The PDK used here is ASAP7 with modified .lib files: the timing, capacitance and power values were changed, while the .lef, .gds and wire RC files are unchanged. All results below are for the modified .lib, and differ from what the original PDK gives.

## config.mk

```make
export PLATFORM = asap7
export DESIGN_NAME = sw_debounce_bank
export DESIGN_NICKNAME = d
export VERILOG_FILES = /design/src/rtl/sw_debounce_pkg.sv /design/src/rtl/sw_debounce_ch.sv /design/src/rtl/sw_debounce_bank.sv
export SDC_FILE = /design/constraint.sdc
export NUM_CORES = 1
export LEC_CHECK = 0
export ABC_AREA = 1
export BUFFER_PORTS_ARGS = -buffer_cell BUFx2_ASAP7_75t_R
export CORE_MARGIN = 2
export CORE_UTILIZATION = 25
export CORNER = TC
export DETAILED_ROUTE_END_ITERATION = 10
export SETUP_SLACK_MARGIN = 15.0
export SLEW_MARGIN = 20
export SYNTH_ARGS = -nofsm -noshare
export SYNTH_HDL_FRONTEND = slang
export SYNTH_SLANG_ARGS = --single-unit
export TC_NLDM_LIB_FILES = /design/modified/asap7sc7p5t_AO_RVT_TT_nldm_211120.lib /design/modified/asap7sc7p5t_INVBUF_RVT_TT_nldm_220122.lib /design/modified/asap7sc7p5t_OA_RVT_TT_nldm_211120.lib /design/modified/asap7sc7p5t_SIMPLE_RVT_TT_nldm_211120.lib /design/modified/asap7sc7p5t_SEQ_RVT_TT_nldm_220123.lib
```

## constraint.sdc

```tcl
# times in ps, capacitances in fF
create_clock -name clk -period 1440 [get_ports clk]
set_clock_uncertainty 20 [all_clocks]
set_input_delay 144 -clock clk [delete_from_list [all_inputs] [get_ports clk]]
set_output_delay 144 -clock clk [all_outputs]
set_load 5 [all_outputs]
```

## src/rtl/sw_debounce_pkg.sv

```systemverilog
// rtl/sw_debounce_pkg.sv - shared constants, FSM encodings and width helper for the switch debouncer
package sw_debounce_pkg;

  localparam int DEF_TICK_DIV     = 1000;
  localparam int DEF_STABLE_TICKS = 10000;
  localparam int DEF_SYNC_STAGES  = 2;

  localparam logic ST_STABLE  = 1'b0;
  localparam logic ST_PENDING = 1'b1;

  // Counter width for values 0..v-1, never narrower than one bit.
  function automatic int clog2_min1(input int v);
    return (v <= 2) ? 1 : $clog2(v);
  endfunction

endpackage

```

## src/rtl/sw_debounce_ch.sv

```systemverilog
// rtl/sw_debounce_ch.sv - one switch channel: synchroniser, debounce FSM, edge pulses, optional toggle (SW_DEBOUNCE_TOGGLE_EN)
module debounce_ch
  import sw_debounce_pkg::*;
#(
  parameter int SYNC_STAGES  = DEF_SYNC_STAGES,
  parameter int STABLE_TICKS = DEF_STABLE_TICKS
) (
  input  logic clk,
  input  logic rst,
  input  logic tick_i,
  input  logic sw_i,
  output logic level_o,
  output logic rise_o,
  output logic fall_o,
  output logic toggle_o
);

  localparam int             CW   = clog2_min1(STABLE_TICKS + 1);
  localparam logic [CW-1:0]  CMAX = CW'(STABLE_TICKS - 1);

  logic [SYNC_STAGES-1:0] sync_q;
  logic                   sw_sync;
  logic                   state;
  logic [CW-1:0]          cnt_q, cnt_d;
  logic                   level_q, level_d;
  logic                   rise_q, rise_d;
  logic                   fall_q, fall_d;

  assign sw_sync = sync_q[SYNC_STAGES-1];

  // The channel is pending whenever the synchronised input disagrees with the committed level;
  // this lets a change count a tick in the very cycle it becomes visible.
  assign state = (sw_sync != level_q) ? ST_PENDING : ST_STABLE;

  // Shift the raw pin through the synchroniser chain.
  always_ff @(posedge clk or posedge rst) begin
    if (rst) sync_q <= '0;
    else     sync_q <= {sync_q[SYNC_STAGES-2:0], sw_i};
  end

  // Debounce decision: count ticks while pending, commit after STABLE_TICKS of them.
  always_comb begin
    cnt_d   = cnt_q;
    level_d = level_q;
    rise_d  = 1'b0;
    fall_d  = 1'b0;
    case (state)
      ST_STABLE: cnt_d = '0;
      default: begin
        if (tick_i) begin
          if (cnt_q == CMAX) begin
            cnt_d   = '0;
            level_d = sw_sync;
            rise_d  = sw_sync;
            fall_d  = ~sw_sync;
          end else begin
            cnt_d = cnt_q + CW'(1);
          end
        end
      end
    endcase
  end

  // Register level, counter and edge pulses so the pulses line up with the level edge.
  always_ff @(posedge clk or posedge rst) begin
    if (rst) begin
      cnt_q   <= '0;
      level_q <= 1'b0;
      rise_q  <= 1'b0;
      fall_q  <= 1'b0;
    end else begin
      cnt_q   <= cnt_d;
      level_q <= level_d;
      rise_q  <= rise_d;
      fall_q  <= fall_d;
    end
  end

  assign level_o = level_q;
  assign rise_o  = rise_q;
  assign fall_o  = fall_q;

`ifdef SW_DEBOUNCE_TOGGLE_EN
  logic toggle_q;

  // Flip the toggle state on every rising-edge pulse.
  always_ff @(posedge clk or posedge rst) begin
    if (rst) toggle_q <= 1'b0;
    else     toggle_q <= toggle_q ^ rise_q;
  end

  assign toggle_o = toggle_q;
`else
  assign toggle_o = 1'b0;
`endif

endmodule

```

## src/rtl/sw_debounce_bank.sv

```systemverilog
// rtl/sw_debounce_bank.sv - N-channel switch debouncer with shared tick prescaler (toggle outputs under SW_DEBOUNCE_TOGGLE_EN)
module sw_debounce_bank
  import sw_debounce_pkg::*;
#(
  parameter int N_CH         = 16,
  parameter int SYNC_STAGES  = DEF_SYNC_STAGES,
  parameter int TICK_DIV     = DEF_TICK_DIV,
  parameter int STABLE_TICKS = DEF_STABLE_TICKS
) (
  input  logic            clk,
  input  logic            rst,
  input  logic [N_CH-1:0] sw_in,
  output logic [N_CH-1:0] sw_level,
  output logic [N_CH-1:0] sw_rise,
  output logic [N_CH-1:0] sw_fall,
  output logic [N_CH-1:0] sw_toggle,
  output logic            tick
);

  localparam int            PW   = clog2_min1(TICK_DIV);
  localparam logic [PW-1:0] PMAX = PW'(TICK_DIV - 1);

  logic [PW-1:0] pcnt_q, pcnt_d;

  // Prescaler wraps after TICK_DIV cycles; tick marks the last cycle of each period.
  always_comb begin
    pcnt_d = (pcnt_q == PMAX) ? '0 : pcnt_q + PW'(1);
  end

  // Prescaler count register.
  always_ff @(posedge clk or posedge rst) begin
    if (rst) pcnt_q <= '0;
    else     pcnt_q <= pcnt_d;
  end

  assign tick = (pcnt_q == PMAX);

  for (genvar i = 0; i < N_CH; i++) begin : g_ch
    debounce_ch #(
      .SYNC_STAGES (SYNC_STAGES),
      .STABLE_TICKS(STABLE_TICKS)
    ) u_ch (
      .clk     (clk),
      .rst     (rst),
      .tick_i  (tick),
      .sw_i    (sw_in[i]),
      .level_o (sw_level[i]),
      .rise_o  (sw_rise[i]),
      .fall_o  (sw_fall[i]),
      .toggle_o(sw_toggle[i])
    );
  end

endmodule

```

## asap7_excerpts/config.mk

```make
# Excerpt of asap7/config.mk
# A value set with ?= is a default, which the design's own settings replace.
export DONT_USE_CELLS          = *x1p*_ASAP7* *xp*_ASAP7*
export DONT_USE_CELLS          += SDF* ICG*
export MIN_ROUTING_LAYER       ?= M2
export MIN_CLK_ROUTING_LAYER   ?= M4
export MAX_ROUTING_LAYER       ?= M7
```

## asap7_excerpts/tech.lef

```lef
# Excerpt of asap7/lef/asap7_tech_1x_201209.lef
LAYER M1
  TYPE ROUTING ;
  DIRECTION VERTICAL ;
  PITCH 0.036 ;
  WIDTH 0.018 ;
END M1
LAYER M2
  TYPE ROUTING ;
  DIRECTION HORIZONTAL ;
  WIDTH 0.018 ;
  PITCH 0.045 0.036 ;
END M2
LAYER M3
  TYPE ROUTING ;
  DIRECTION VERTICAL ;
  PITCH 0.036 ;
  WIDTH 0.018 ;
END M3
LAYER M4
  TYPE ROUTING ;
  DIRECTION HORIZONTAL ;
  PITCH 0.048 ;
  WIDTH 0.024 ;
END M4
LAYER M5
  TYPE ROUTING ;
  DIRECTION VERTICAL ;
  PITCH 0.048 ;
  WIDTH 0.024 ;
END M5
LAYER M6
  TYPE ROUTING ;
  DIRECTION HORIZONTAL ;
  PITCH 0.064 ;
  WIDTH 0.032 ;
END M6
LAYER M7
  TYPE ROUTING ;
  DIRECTION VERTICAL ;
  PITCH 0.064 ;
  WIDTH 0.032 ;
  TYPE ROUTING ;
  DIRECTION VERTICAL ;
END M7
# Excerpt of asap7/lef/asap7sc7p5t_28_R_1x_220121a.lef
SITE asap7sc7p5t
  CLASS CORE ;
  SIZE 0.054 BY 0.270 ;
END asap7sc7p5t
```

## asap7_excerpts/setRC.tcl

```tcl
# Excerpt of asap7/setRC.tcl
# kohm/um and fF/um, for estimates until the routed wires are extracted.
set_layer_rc -layer M2 -resistance 4.62311E-02 -capacitance 1.84542E-01
set_layer_rc -layer M3 -resistance 3.63251E-02 -capacitance 1.53955E-01
set_layer_rc -layer M4 -resistance 2.03083E-02 -capacitance 1.89434E-01
set_layer_rc -layer M5 -resistance 1.93005E-02 -capacitance 1.71593E-01
set_layer_rc -layer M6 -resistance 1.18619E-02 -capacitance 1.76146E-01
set_layer_rc -layer M7 -resistance 1.25311E-02 -capacitance 1.47030E-01
set_wire_rc -signal -resistance 3.23151E-02 -capacitance 1.73323E-01
set_wire_rc -clock -resistance 5.13971E-02 -capacitance 1.44549E-01
```

## asap7_excerpts/modified/cells.lib

```liberty
/* modified .lib (not the original values) */
/* An excerpt, not the whole library; the values are the modified ones that the flow read. It holds,
   for a selection of cell families, the type with the most instances after synthesis. Some cells of
   the worst setup path after layout are included. Some of that path's arcs have their delay table,
   with only the index points near the path's slews and loads. The other tables are samples, cut to
   their first index points. Units and nominal conditions, the same in each file, are given once.
   Everything else is left out. */
/* /design/modified/asap7sc7p5t_AO_RVT_TT_nldm_211120.lib (modified) */
library (asap7sc7p5t_AO_RVT_TT_nldm_211120) {
  delay_model : table_lookup;
  capacitive_load_unit (1,ff);
  leakage_power_unit : "1pW";
  time_unit : "1ps";
  voltage_unit : "1V";
  nom_voltage : 0.7;
  lu_table_template (delay_template_7x7_x1) {
    variable_1 : input_net_transition;
    variable_2 : total_output_net_capacitance;
  }
  power_lut_template (power_template_7x7_x1) {
    variable_1 : input_transition_time;
    variable_2 : total_output_net_capacitance;
  }
  cell (AOI21x1_ASAP7_75t_R) {
    area : 0.11664;
    leakage_power () {
      value : 252.648;
    }
    pin (Y) {
      direction : output;
      function : "(!A1 * !B) + (!A2 * !B)";
      timing () {
        related_pin : "A1";
        timing_sense : negative_unate;
        timing_type : combinational;
        cell_rise (delay_template_7x7_x1) {
          index_1 ("5, 10, 20");
          index_2 ("0.36, 0.72, 1.44");
          values ( \
            "6.90815, 8.20006, 10.6824", \
            "7.96261, 9.24227, 11.7395", \
            "9.53593, 11.0764, 13.8515" \
          );
        }
      }
      internal_power () {
        related_pin : "B";
        when : "(!A1 * !A2)";
        rise_power (power_template_7x7_x1) {
          index_1 ("5, 10, 20");
          index_2 ("0.36, 0.72");
          values ( \
            "0.296779, 0.301397", \
            "0.290057, 0.295801", \
            "0.28975, 0.289679" \
          );
        }
      }
    }
    pin (A1) {
      direction : input;
      capacitance : 0.979018;
      rise_capacitance : 0.96697;
      fall_capacitance : 0.979018;
    }
    pin (A2) {
      direction : input;
      capacitance : 0.847694;
      rise_capacitance : 0.847694;
      fall_capacitance : 0.846969;
    }
    pin (B) {
      direction : input;
      capacitance : 0.998246;
      rise_capacitance : 0.998246;
      fall_capacitance : 0.996512;
    }
  }
}
/* /design/modified/asap7sc7p5t_INVBUF_RVT_TT_nldm_220122.lib (modified) */
library (asap7sc7p5t_INVBUF_RVT_TT_nldm_211120) {
  lu_table_template (delay_template_7x7_x1) {
    variable_1 : input_net_transition;
    variable_2 : total_output_net_capacitance;
  }
  cell (BUFx2_ASAP7_75t_R) {
    area : 0.0729;
    leakage_power () {
      value : 274.216;
    }
    pin (Y) {
      direction : output;
      function : "A";
      timing () {
        related_pin : "A";
        timing_sense : positive_unate;
        timing_type : combinational;
        cell_rise (delay_template_7x7_x1) {
          index_1 ("160, 320");
          index_2 ("2.88, 5.76");
          values ( \
            "40.7146, 45.9456", \
            "51.4976, 57.1187" \
          );
        }
      }
    }
    pin (A) {
      direction : input;
      capacitance : 0.694563;
      rise_capacitance : 0.694563;
      fall_capacitance : 0.694499;
    }
  }
  cell (INVx1_ASAP7_75t_R) {
    area : 0.04374;
    leakage_power () {
      value : 81.8541;
    }
    pin (Y) {
      direction : output;
      function : "!A";
      timing () {
        related_pin : "A";
        timing_sense : negative_unate;
        timing_type : combinational;
        cell_rise (delay_template_7x7_x1) {
          index_1 ("5, 10, 20");
          index_2 ("0.72, 1.44");
          values ( \
            "7.59787, 10.8254", \
            "9.5693, 12.7775", \
            "12.7525, 16.7955" \
          );
        }
      }
    }
    pin (A) {
      direction : input;
      capacitance : 0.607529;
      rise_capacitance : 0.607529;
      fall_capacitance : 0.607254;
    }
  }
}
/* /design/modified/asap7sc7p5t_OA_RVT_TT_nldm_211120.lib (modified) */
library (asap7sc7p5t_OA_RVT_TT_nldm_211120) {
  lu_table_template (delay_template_7x7_x1) {
    variable_1 : input_net_transition;
    variable_2 : total_output_net_capacitance;
  }
  cell (OAI21x1_ASAP7_75t_R) {
    area : 0.11664;
    leakage_power () {
      value : 322.195;
    }
    pin (Y) {
      direction : output;
      function : "(!A1 * !A2) + (!B)";
      timing () {
        related_pin : "A1";
        timing_sense : negative_unate;
        timing_type : combinational;
        cell_rise (delay_template_7x7_x1) {
          index_1 ("5, 10");
          index_2 ("0.72, 1.44");
          values ( \
            "11.6747, 14.895", \
            "13.3889, 16.6415" \
          );
        }
      }
    }
    pin (A1) {
      direction : input;
      capacitance : 1.49062;
      rise_capacitance : 1.49062;
      fall_capacitance : 1.47005;
    }
    pin (A2) {
      direction : input;
      capacitance : 1.27635;
      rise_capacitance : 1.27635;
      fall_capacitance : 1.27625;
    }
    pin (B) {
      direction : input;
      capacitance : 1.67592;
      rise_capacitance : 1.67306;
      fall_capacitance : 1.67592;
    }
  }
}
/* /design/modified/asap7sc7p5t_SIMPLE_RVT_TT_nldm_211120.lib (modified) */
library (asap7sc7p5t_SIMPLE_RVT_TT_nldm_211120) {
  lu_table_template (delay_template_7x7_x1) {
    variable_1 : input_net_transition;
    variable_2 : total_output_net_capacitance;
  }
  power_lut_template (power_template_7x7_x1) {
    variable_1 : input_transition_time;
    variable_2 : total_output_net_capacitance;
  }
  cell (AND2x2_ASAP7_75t_R) {
    area : 0.08748;
    leakage_power () {
      value : 233.666;
    }
    pin (Y) {
      direction : output;
      function : "(A * B)";
      timing () {
        related_pin : "A";
        timing_sense : positive_unate;
        timing_type : combinational;
        cell_rise (delay_template_7x7_x1) {
          index_1 ("5, 10, 20");
          index_2 ("1.44, 2.88");
          values ( \
            "28.4513, 33.6977", \
            "30.2248, 35.4554", \
            "33.6049, 38.8265" \
          );
        }
      }
    }
    pin (A) {
      direction : input;
      capacitance : 0.579991;
      rise_capacitance : 0.579991;
      fall_capacitance : 0.564124;
    }
    pin (B) {
      direction : input;
      capacitance : 0.631586;
      rise_capacitance : 0.63123;
      fall_capacitance : 0.631586;
    }
  }
  cell (NAND2x1_ASAP7_75t_R) {
    area : 0.08748;
    leakage_power () {
      value : 119.519;
    }
    pin (Y) {
      direction : output;
      function : "(!A) + (!B)";
      timing () {
        related_pin : "A";
        timing_sense : negative_unate;
        timing_type : combinational;
        cell_rise (delay_template_7x7_x1) {
          index_1 ("5, 10, 20");
          index_2 ("0.72, 1.44, 2.88");
          values ( \
            "11.7261, 15.0757, 21.6088", \
            "13.6645, 17.124, 23.6353", \
            "17.7983, 21.1926, 27.7846" \
          );
        }
      }
    }
    pin (A) {
      direction : input;
      capacitance : 1.31694;
      rise_capacitance : 1.31694;
      fall_capacitance : 1.26878;
    }
    pin (B) {
      direction : input;
      capacitance : 1.31714;
      rise_capacitance : 1.31516;
      fall_capacitance : 1.31714;
    }
  }
  cell (NOR2x1_ASAP7_75t_R) {
    area : 0.08748;
    leakage_power () {
      value : 108.323;
    }
    pin (Y) {
      direction : output;
      function : "(!A * !B)";
      internal_power () {
        related_pin : "B";
        rise_power (power_template_7x7_x1) {
          index_1 ("5, 10");
          index_2 ("0.72, 1.44, 2.88");
          values ( \
            "0.301067, 0.306967, 0.311207", \
            "0.291522, 0.300601, 0.30312" \
          );
        }
      }
    }
    pin (A) {
      direction : input;
      capacitance : 1.04141;
      rise_capacitance : 1.00229;
      fall_capacitance : 1.04141;
    }
    pin (B) {
      direction : input;
      capacitance : 1.05787;
      rise_capacitance : 1.05787;
      fall_capacitance : 1.0553;
    }
  }
  cell (NOR3x2_ASAP7_75t_R) {
    area : 0.2916;
    pin (Y) {
      direction : output;
      function : "(!A * !B * !C)";
      timing () {
        related_pin : "C";
        timing_sense : negative_unate;
        timing_type : combinational;
        cell_rise (delay_template_7x7_x1) {
          index_1 ("40, 80");
          index_2 ("23.04, 46.08");
          values ( \
            "64.5742, 111.03", \
            "72.5338, 119.116" \
          );
        }
      }
    }
    pin (A) {
      direction : input;
      capacitance : 2.76936;
      rise_capacitance : 2.76936;
      fall_capacitance : 2.76121;
    }
    pin (B) {
      direction : input;
      capacitance : 2.70831;
      rise_capacitance : 2.60231;
      fall_capacitance : 2.70831;
    }
    pin (C) {
      direction : input;
      capacitance : 2.49837;
      rise_capacitance : 2.38076;
      fall_capacitance : 2.49837;
    }
  }
  cell (OR3x1_ASAP7_75t_R) {
    area : 0.08748;
    leakage_power () {
      value : 237.088;
    }
    pin (Y) {
      direction : output;
      function : "(A) + (B) + (C)";
      timing () {
        related_pin : "A";
        timing_sense : positive_unate;
        timing_type : combinational;
        cell_fall (delay_template_7x7_x1) {
          index_1 ("40, 80");
          index_2 ("5.76, 11.52, 23.04");
          values ( \
            "42.3925, 57.1612, 86.0044", \
            "49.1752, 64.0646, 92.9498" \
          );
        }
      }
    }
    pin (A) {
      direction : input;
      capacitance : 0.591509;
      rise_capacitance : 0.591509;
      fall_capacitance : 0.589412;
    }
    pin (B) {
      direction : input;
      capacitance : 0.553062;
      rise_capacitance : 0.541743;
      fall_capacitance : 0.553062;
    }
    pin (C) {
      direction : input;
      capacitance : 0.553348;
      rise_capacitance : 0.540973;
      fall_capacitance : 0.553348;
    }
  }
  cell (TIEHIx1_ASAP7_75t_R) {
    area : 0.04374;
    leakage_power () {
      value : 1.6046;
    }
    pin (H) {
      direction : output;
      function : "1";
    }
  }
  cell (XOR2x2_ASAP7_75t_R) {
    area : 0.16038;
    leakage_power () {
      value : 524.056;
    }
    pin (Y) {
      direction : output;
      function : "(A * !B) + (!A * B)";
      timing () {
        related_pin : "A";
        timing_sense : positive_unate;
        timing_type : combinational;
        when : "!B";
        cell_rise (delay_template_7x7_x1) {
          index_1 ("5, 10");
          index_2 ("1.44, 2.88, 5.76");
          values ( \
            "20.8296, 24.3622, 30.4165", \
            "21.9204, 25.4506, 31.5048" \
          );
        }
      }
    }
    pin (A) {
      direction : input;
      capacitance : 1.18788;
      rise_capacitance : 1.0825;
      fall_capacitance : 1.18788;
    }
    pin (B) {
      direction : input;
      capacitance : 1.25392;
      rise_capacitance : 1.25392;
      fall_capacitance : 1.24399;
    }
  }
}
/* /design/modified/asap7sc7p5t_SEQ_RVT_TT_nldm_220123.lib (modified) */
library (asap7sc7p5t_SEQ_RVT_TT_nldm_220123) {
  lu_table_template (delay_template_7x7) {
    variable_1 : input_net_transition;
    variable_2 : total_output_net_capacitance;
  }
  power_lut_template (passive_power_template_7x1) {
    variable_1 : input_transition_time;
  }
  cell (DFFASRHQNx1_ASAP7_75t_R) {
    area : 0.37908;
    leakage_power () {
      value : 447.26;
    }
    pin (QN) {
      direction : output;
      function : "IQN";
      timing () {
        related_pin : "CLK";
        timing_sense : non_unate;
        timing_type : rising_edge;
        cell_fall (delay_template_7x7) {
          index_1 ("10, 20");
          index_2 ("2.88, 5.76");
          values ( \
            "55.8458, 66.7233", \
            "58.568, 69.4475" \
          );
        }
      }
    }
    pin (CLK) {
      direction : input;
      capacitance : 0.611027;
      rise_capacitance : 0.611027;
      fall_capacitance : 0.608647;
      internal_power () {
        when : "(!D * !RESETN * !SETN * !QN)";
        rise_power (passive_power_template_7x1) {
          index_1 ("5, 10");
          values ( \
            "0.323087, 0.319571" \
          );
        }
      }
    }
    pin (D) {
      direction : input;
      capacitance : 0.741416;
      rise_capacitance : 0.741416;
      fall_capacitance : 0.737557;
    }
    pin (RESETN) {
      direction : input;
      capacitance : 0.976523;
      rise_capacitance : 0.976523;
      fall_capacitance : 0.973268;
    }
    pin (SETN) {
      direction : input;
      capacitance : 1.42487;
      rise_capacitance : 1.42196;
      fall_capacitance : 1.42487;
    }
    ff (IQN,IQNN) {
      clear : "!SETN";
      clocked_on : "CLK";
      next_state : "!D";
      preset : "!RESETN";
    }
  }
}
```

Results with the modified .lib:
Yosys cells after proc, flatten, opt, wreduce, memory -nomap -nowiden

Cells that the tools add are included.

Reduce and logical (&&, ||, !) cells: 16
Add/subtract/negate cells: 17
Muxes and demuxes: 161
Equal/unequal tests: 49
Bitwise operators: 16

Operators with widths:

| kind                                                            | number |
|---|---|
| 14-bit two-way mux                                              | 48 |
| 14-bit by 1-bit adder with 14-bit output, second input constant | 16 |
| 14-bit equality test, second input constant                     | 16 |
| 1-bit two-way mux                                               | 112 |
| 3-bit AND reduction                                             | 16 |
| 2-bit inequality test, second input constant                    | 16 |
| 1-bit inequality test                                           | 16 |
| 1-bit NOT                                                       | 16 |
| 10-bit by 1-bit adder with 10-bit output, second input constant | 1 |
| 10-bit equality test, second input constant                     | 1 |
| 10-bit two-way mux                                              | 1 |

Input bits: 18
Output and inout port bits: 65
Logic and storage cells: 340
Register bits after elaboration: 314

Longest topological paths before layout

Word-level depth: 4
Mapped depth: 9
Gate-level depth less buffers: 9

Modules after synthesis

A second synthesis with hierarchy kept.

Cell total of the unflattened synthesis: 2294
Area, all modules: 304.183 um^2

Modules (own cells, without submodules):

| module           | sequential area each (um^2) | area each (um^2) | times used | cells an instance |
|---|---|---|---|---|
| debounce_ch      | 7.203                       | 18.502           | 16         | 140 |
| sw_debounce_bank | 3.791                       | 8.150            | 1          | 54 |

Least setup slack after synthesis

No wires, ideal clock.

Path kind: register to output
From: reg pcnt_q[7]
To: out tick
Buffers on the path: 3
Setup slack: 1032.1 ps
Data required time: 1276.0 ps
Cell stages (with the launch flop): 7
Arrival time: 243.9 ps
Cells stage by stage: DFFASRHQNx1 -> NOR2x2 -> NAND2x2 -> NOR3x2 -> BUFx12f -> BUFx6f -> BUFx3

Longest elaborated chain between the ends: 1

RTL lines:

| item                   | RTL line               | text |
|---|---|---|
| start, declared        | sw_debounce_bank.sv:23 | `logic [PW-1:0] pcnt_q, pcnt_d;` |
| start signal, assigned | sw_debounce_bank.sv:33 | `else pcnt_q <= pcnt_d;` |
| 10-bit equality test   | sw_debounce_bank.sv:36 | `assign tick = (pcnt_q == PMAX);` |
| end, declared          | sw_debounce_bank.sv:17 | `output logic tick` |

No other way between the ends.

Worst setup path in the final report

From: reg pcnt_q[0]
To: out tick

Same word-level chain as after synthesis.

Cells and area after synthesis, for the excerpt's cell types

Cells by type:

| library cell                  | number | area (um^2) |
|---|---|---|
| INVx1                         | 358    | 15.659 |
| DFFASRHQNx1                   | 314    | 119.031 |
| NOR2x1                        | 263    | 23.007 |
| AOI21x1                       | 243    | 28.344 |
| OR3x1                         | 199    | 17.409 |
| BUFx2                         | 116    | 8.456 |
| NAND2x1                       | 77     | 6.736 |
| XOR2x2                        | 39     | 6.255 |
| OAI21x1                       | 31     | 3.616 |
| AND2x2                        | 30     | 2.624 |
| NOR3x2                        | 1      | 0.292 |
| TIEHIx1                       | 1      | 0.044 |
| types not in the excerpt (26) | 523    | 62.781 |
| all cells                     | 2195   | 294.254 |

Worst setup path after layout, arc by arc

Extracted parasitics: loads include the wires, and delays are computed at the effective capacitance, not at the whole load.

Path kind: register to output
Launch clock arrival: 84.0 ps

Arcs:

| library cell | timing arc | edge in and out | input wire delay (ps) | input transition (ps) | fanout | load (fF) | cell delay (ps) |
|---|---|---|---|---|---|---|---|
| DFFASRHQNx1  | CLK -> QN  | rise -> fall    | 0.0                   | 18.7                  | 5      | 5.03      | 65.9 |
| OR3x1        | A -> Y     | fall -> fall    | 0.9                   | 44.7                  | 9      | 9.23      | 50.9 |
| NOR3x2       | C -> Y     | fall -> rise    | 2.1                   | 56.8                  | 26     | 32.30     | 83.8 |
| BUFx2        | A -> Y     | rise -> rise    | 5.4                   | 162.9                 | 1      | 5.63      | 45.1 |

Arrival time: 339.6 ps
Data required time: 1276.0 ps
Setup slack: 936.4 ps

Results with the modified .lib:
==> results.sh <==
export IMPL_status="complete, no violations"
export IMPL_end_kind="output port"
export IMPL_grt_pass1_wl_mm=8.44
export IMPL_cts_buffer_depth=3
export IMPL_num_rows=126
export IMPL_core_um2=1160
export IMPL_critPathRequiredTime_ps=1276
export IMPL_drt_total_wl_mm=5.17
export IMPL_cts_max_level=1
export IMPL_yosys_area_top_type="DFFASRHQNx1"
export IMPL_synth_cells=2195
export IMPL_diodes=0
export IMPL_cts_setup_buffers=0
export IMPL_fin_crit_ps=504
export IMPL_fin_crit_sh_pct=35.0
export IMPL_clkSlewWorstSetupHoldPaths_ps=23
export IMPL_nets=2509
export IMPL_dpl_cell_area_um2=313
export IMPL_reg2reg_from="pcnt_q[0]$_DFF_PP0_"
export IMPL_maxSlewViolCount=0
export IMPL_powerDensity_nw_per_um2=1560
export IMPL_clk_latency_ps=86
export IMPL_design_die_area_um2=1470
export IMPL_finalHoldViolations=0
export IMPL_dp_hpwl_mm=3.62
export IMPL_synth_top_area_share_pct=40.5
export IMPL_initial_core_util_pct=25.3
export IMPL_power_leakage_nw=408
export IMPL_hold_buffers=0
export IMPL_vias=18600
export IMPL_first_global_vias=16900
export IMPL_setup_viol=0
export IMPL_ff2ff_setup_slack_ps=952
export IMPL_dr_pass1_iters=4
export IMPL_synth_area_leaders="DFFASRHQNx1, AOI21x1, NOR2x1"
export IMPL_fmax_mhz=1990
export IMPL_syn_cell_area_um2=294
export IMPL_critPathLaunchType="flip-flop"
export IMPL_place_gp_congestion=0.532
export IMPL_ys_types=38
export IMPL_io_buffers=66
export IMPL_min_delay_start="g_ch[5].u_ch.sync_q[0]$_DFF_PP0_"
export IMPL_synth_main_ff_cell="DFFASRHQNx1"
export IMPL_die_y_um=38.3
export IMPL_ant_nets=0
export IMPL_worst_r2r_cell_count=8
export IMPL_grt_total_usage_pct=4.17
export IMPL_ys_seq_elements=314
export IMPL_holdPathStages=1
export IMPL_cap_viol_max_count=0
export IMPL_place_inst=2784
export IMPL_cts_sinks=314
export IMPL_async_flop_share_pct=100
export IMPL_cp_max_fo=26
export IMPL_synth_commonest_cells="INVx1, DFFASRHQNx1, NOR2x1"
export IMPL_finish_instance_area_um2=324
export IMPL_root_buffer="BUFx8"
export IMPL_hp_class="reg2reg"
export IMPL_yosysWarnings=1
export IMPL_die_w_um=38.3
export IMPL_hold_end="g_ch[5].u_ch.sync_q[1]$_DFF_PP0_"
export IMPL_hold_worst_slack_ps=12.5
export IMPL_rsz0062_at_grt="false"
export IMPL_avgViaCountPerCell=6.60
export IMPL_numCtsBuffers=19
export IMPL_post_route_drc_count=0
export IMPL_cts_resized=0
export IMPL_worst_slew_pin_slew_ps=212
export IMPL_slew_headroom_pct=33.9
export IMPL_tns_ps=0
export IMPL_synth_most_common_cell="INVx1"
export IMPL_drive_gt1_share_pct=15.3
export IMPL_ys_seq_area_share_pct=40.5
export IMPL_num_io_pins=83
export IMPL_r2r_end="g_ch[14].u_ch.cnt_q[10]$_DFFE_PP0P_"
export IMPL_cts_tree="built"
export IMPL_area_delta_synth_final_pct=10.0
export IMPL_initialDrtViolationCount=313
export IMPL_peakVddDrop_mv=0.966
export IMPL_overflow=0
export IMPL_final_cells=2820
export IMPL_post_synth_cell_area_avg_um2=0.134
export IMPL_cp_arrival_ps=340
export IMPL_wire_per_inst_um=1.83
export IMPL_grt_max_degree=108
export IMPL_criticalPathCategory="reg2out"
[cells in the final DEF (no fill, tap or decap), types with 18 or more instances in the layout]
| master | synthesis | routed |
|---|---|---|
| NOR2x1 | 263 | 263 |
| AND2x2 | 30 | 30 |
| XOR2x2 | 39 | 39 |
| INVx2 | 22 | 23 |
| OAI21x1 | 31 | 31 |
| INVx1 | 358 | 357 |
| XNOR2x2 | 35 | 35 |
| AOI211x1 | 43 | 43 |
| AOI21x1 | 243 | 243 |
| NAND2x1 | 77 | 77 |
| OR4x1 | 100 | 100 |
| TIEHIx1 | 1 | 314 |
| AO21x1 | 101 | 101 |
| BUFx2 | 116 | 66 |
| OR2x2 | 71 | 71 |
| DFFASRHQNx1 | 314 | 314 |
| OR3x1 | 199 | 199 |
| NOR2x2 | 18 | 18 |
| NOR3x1 | 49 | 49 |
| AO31x2 | 26 | 26 |
[per-stage QoR]
step	power, W	worst slack, ps	utilization (%)
3_5_place_dp	0.000219	966	26.9
3_3_place_gp	0.000219	971	26.9
2_1_floorplan	0.000217	640	-
6_report	0.000506	936	27.8
4_1_cts	0.000511	928	27.7
5_1_grt	0.000522	921	27.8
[cell families (layout without fill, tap and decap cells)]
kind of cell,Yosys count,in the layout,synth area share (%)
AO/OA/AOI/OAI,464,464,19.2
flip-flops,314,314,40.5
other,2,330,0.0297
buffers and inverters,519,500,9.58
XOR/XNOR,74,74,4.03
AND/OR/NAND/NOR,822,822,26.7
[registers in the layout (all words and copies together), names as in the netlist]
register / count
g_ch.u_ch.fall_o: 16
g_ch.u_ch.level_o: 16
g_ch.u_ch.sync_q: 32
g_ch.u_ch.rise_o: 16
g_ch.u_ch.cnt_q: 224
pcnt_q: 10
[cell type report]
type / instances / area (µm²)
inverters: 390 / 17.9
fillers: 5252 / 841
clock inverters: 12 / 2.71
tie cells: 330 / 14.4
well taps: 316 / 9.21
clock buffers: 22 / 6.97
multi-input cells: 1360 / 147
repair buffers: 76 / 6.50
flip-flops and latches: 314 / 119
[how the worst max path moves through the flow]
stage / from / endpoint / depth (start not counted)
2_1_floorplan: rst / g_ch[0].u_ch.cnt_q[0]$_DFFE_PP0P_ / 1
3_3_place_gp: pcnt_q[0]$_DFF_PP0_ / g_ch[14].u_ch.cnt_q[10]$_DFFE_PP0P_ / 8
3_5_place_dp: pcnt_q[0]$_DFF_PP0_ / g_ch[14].u_ch.cnt_q[10]$_DFFE_PP0P_ / 8
4_1_cts: pcnt_q[0]$_DFF_PP0_ / tick / 3
5_1_grt: pcnt_q[0]$_DFF_PP0_ / tick / 3
6_report: pcnt_q[0]$_DFF_PP0_ / tick / 3
[layer usage]
layer	up-vias	wire length (µm)	GRT usage, %	part of all wire (%)
M7	-	0	0	0
M6	0	0	0	0
M5	0	104	0.705	2.0
M4	75	298	0.944	5.8
M3	486	2540	8.41	49
M2	10700	2230	10.2	43
M1	7347	-	-	-
[power by group]
| part | internal, W | switching, W |
|---|---|---|
| registers | 0.000178 | 0.00000113 |
| logic | 0.00000793 | 0.0000276 |
| clock network | 0.000168 | 0.000123 |
[worst max-delay path, cell delays in order (launching register included)]
cell,delay [ps]
DFFASRHQNx1,66
OR3x1,51
NOR3x2,84
BUFx2,45
No activity file was read; power rests on OpenSTA's default activity.
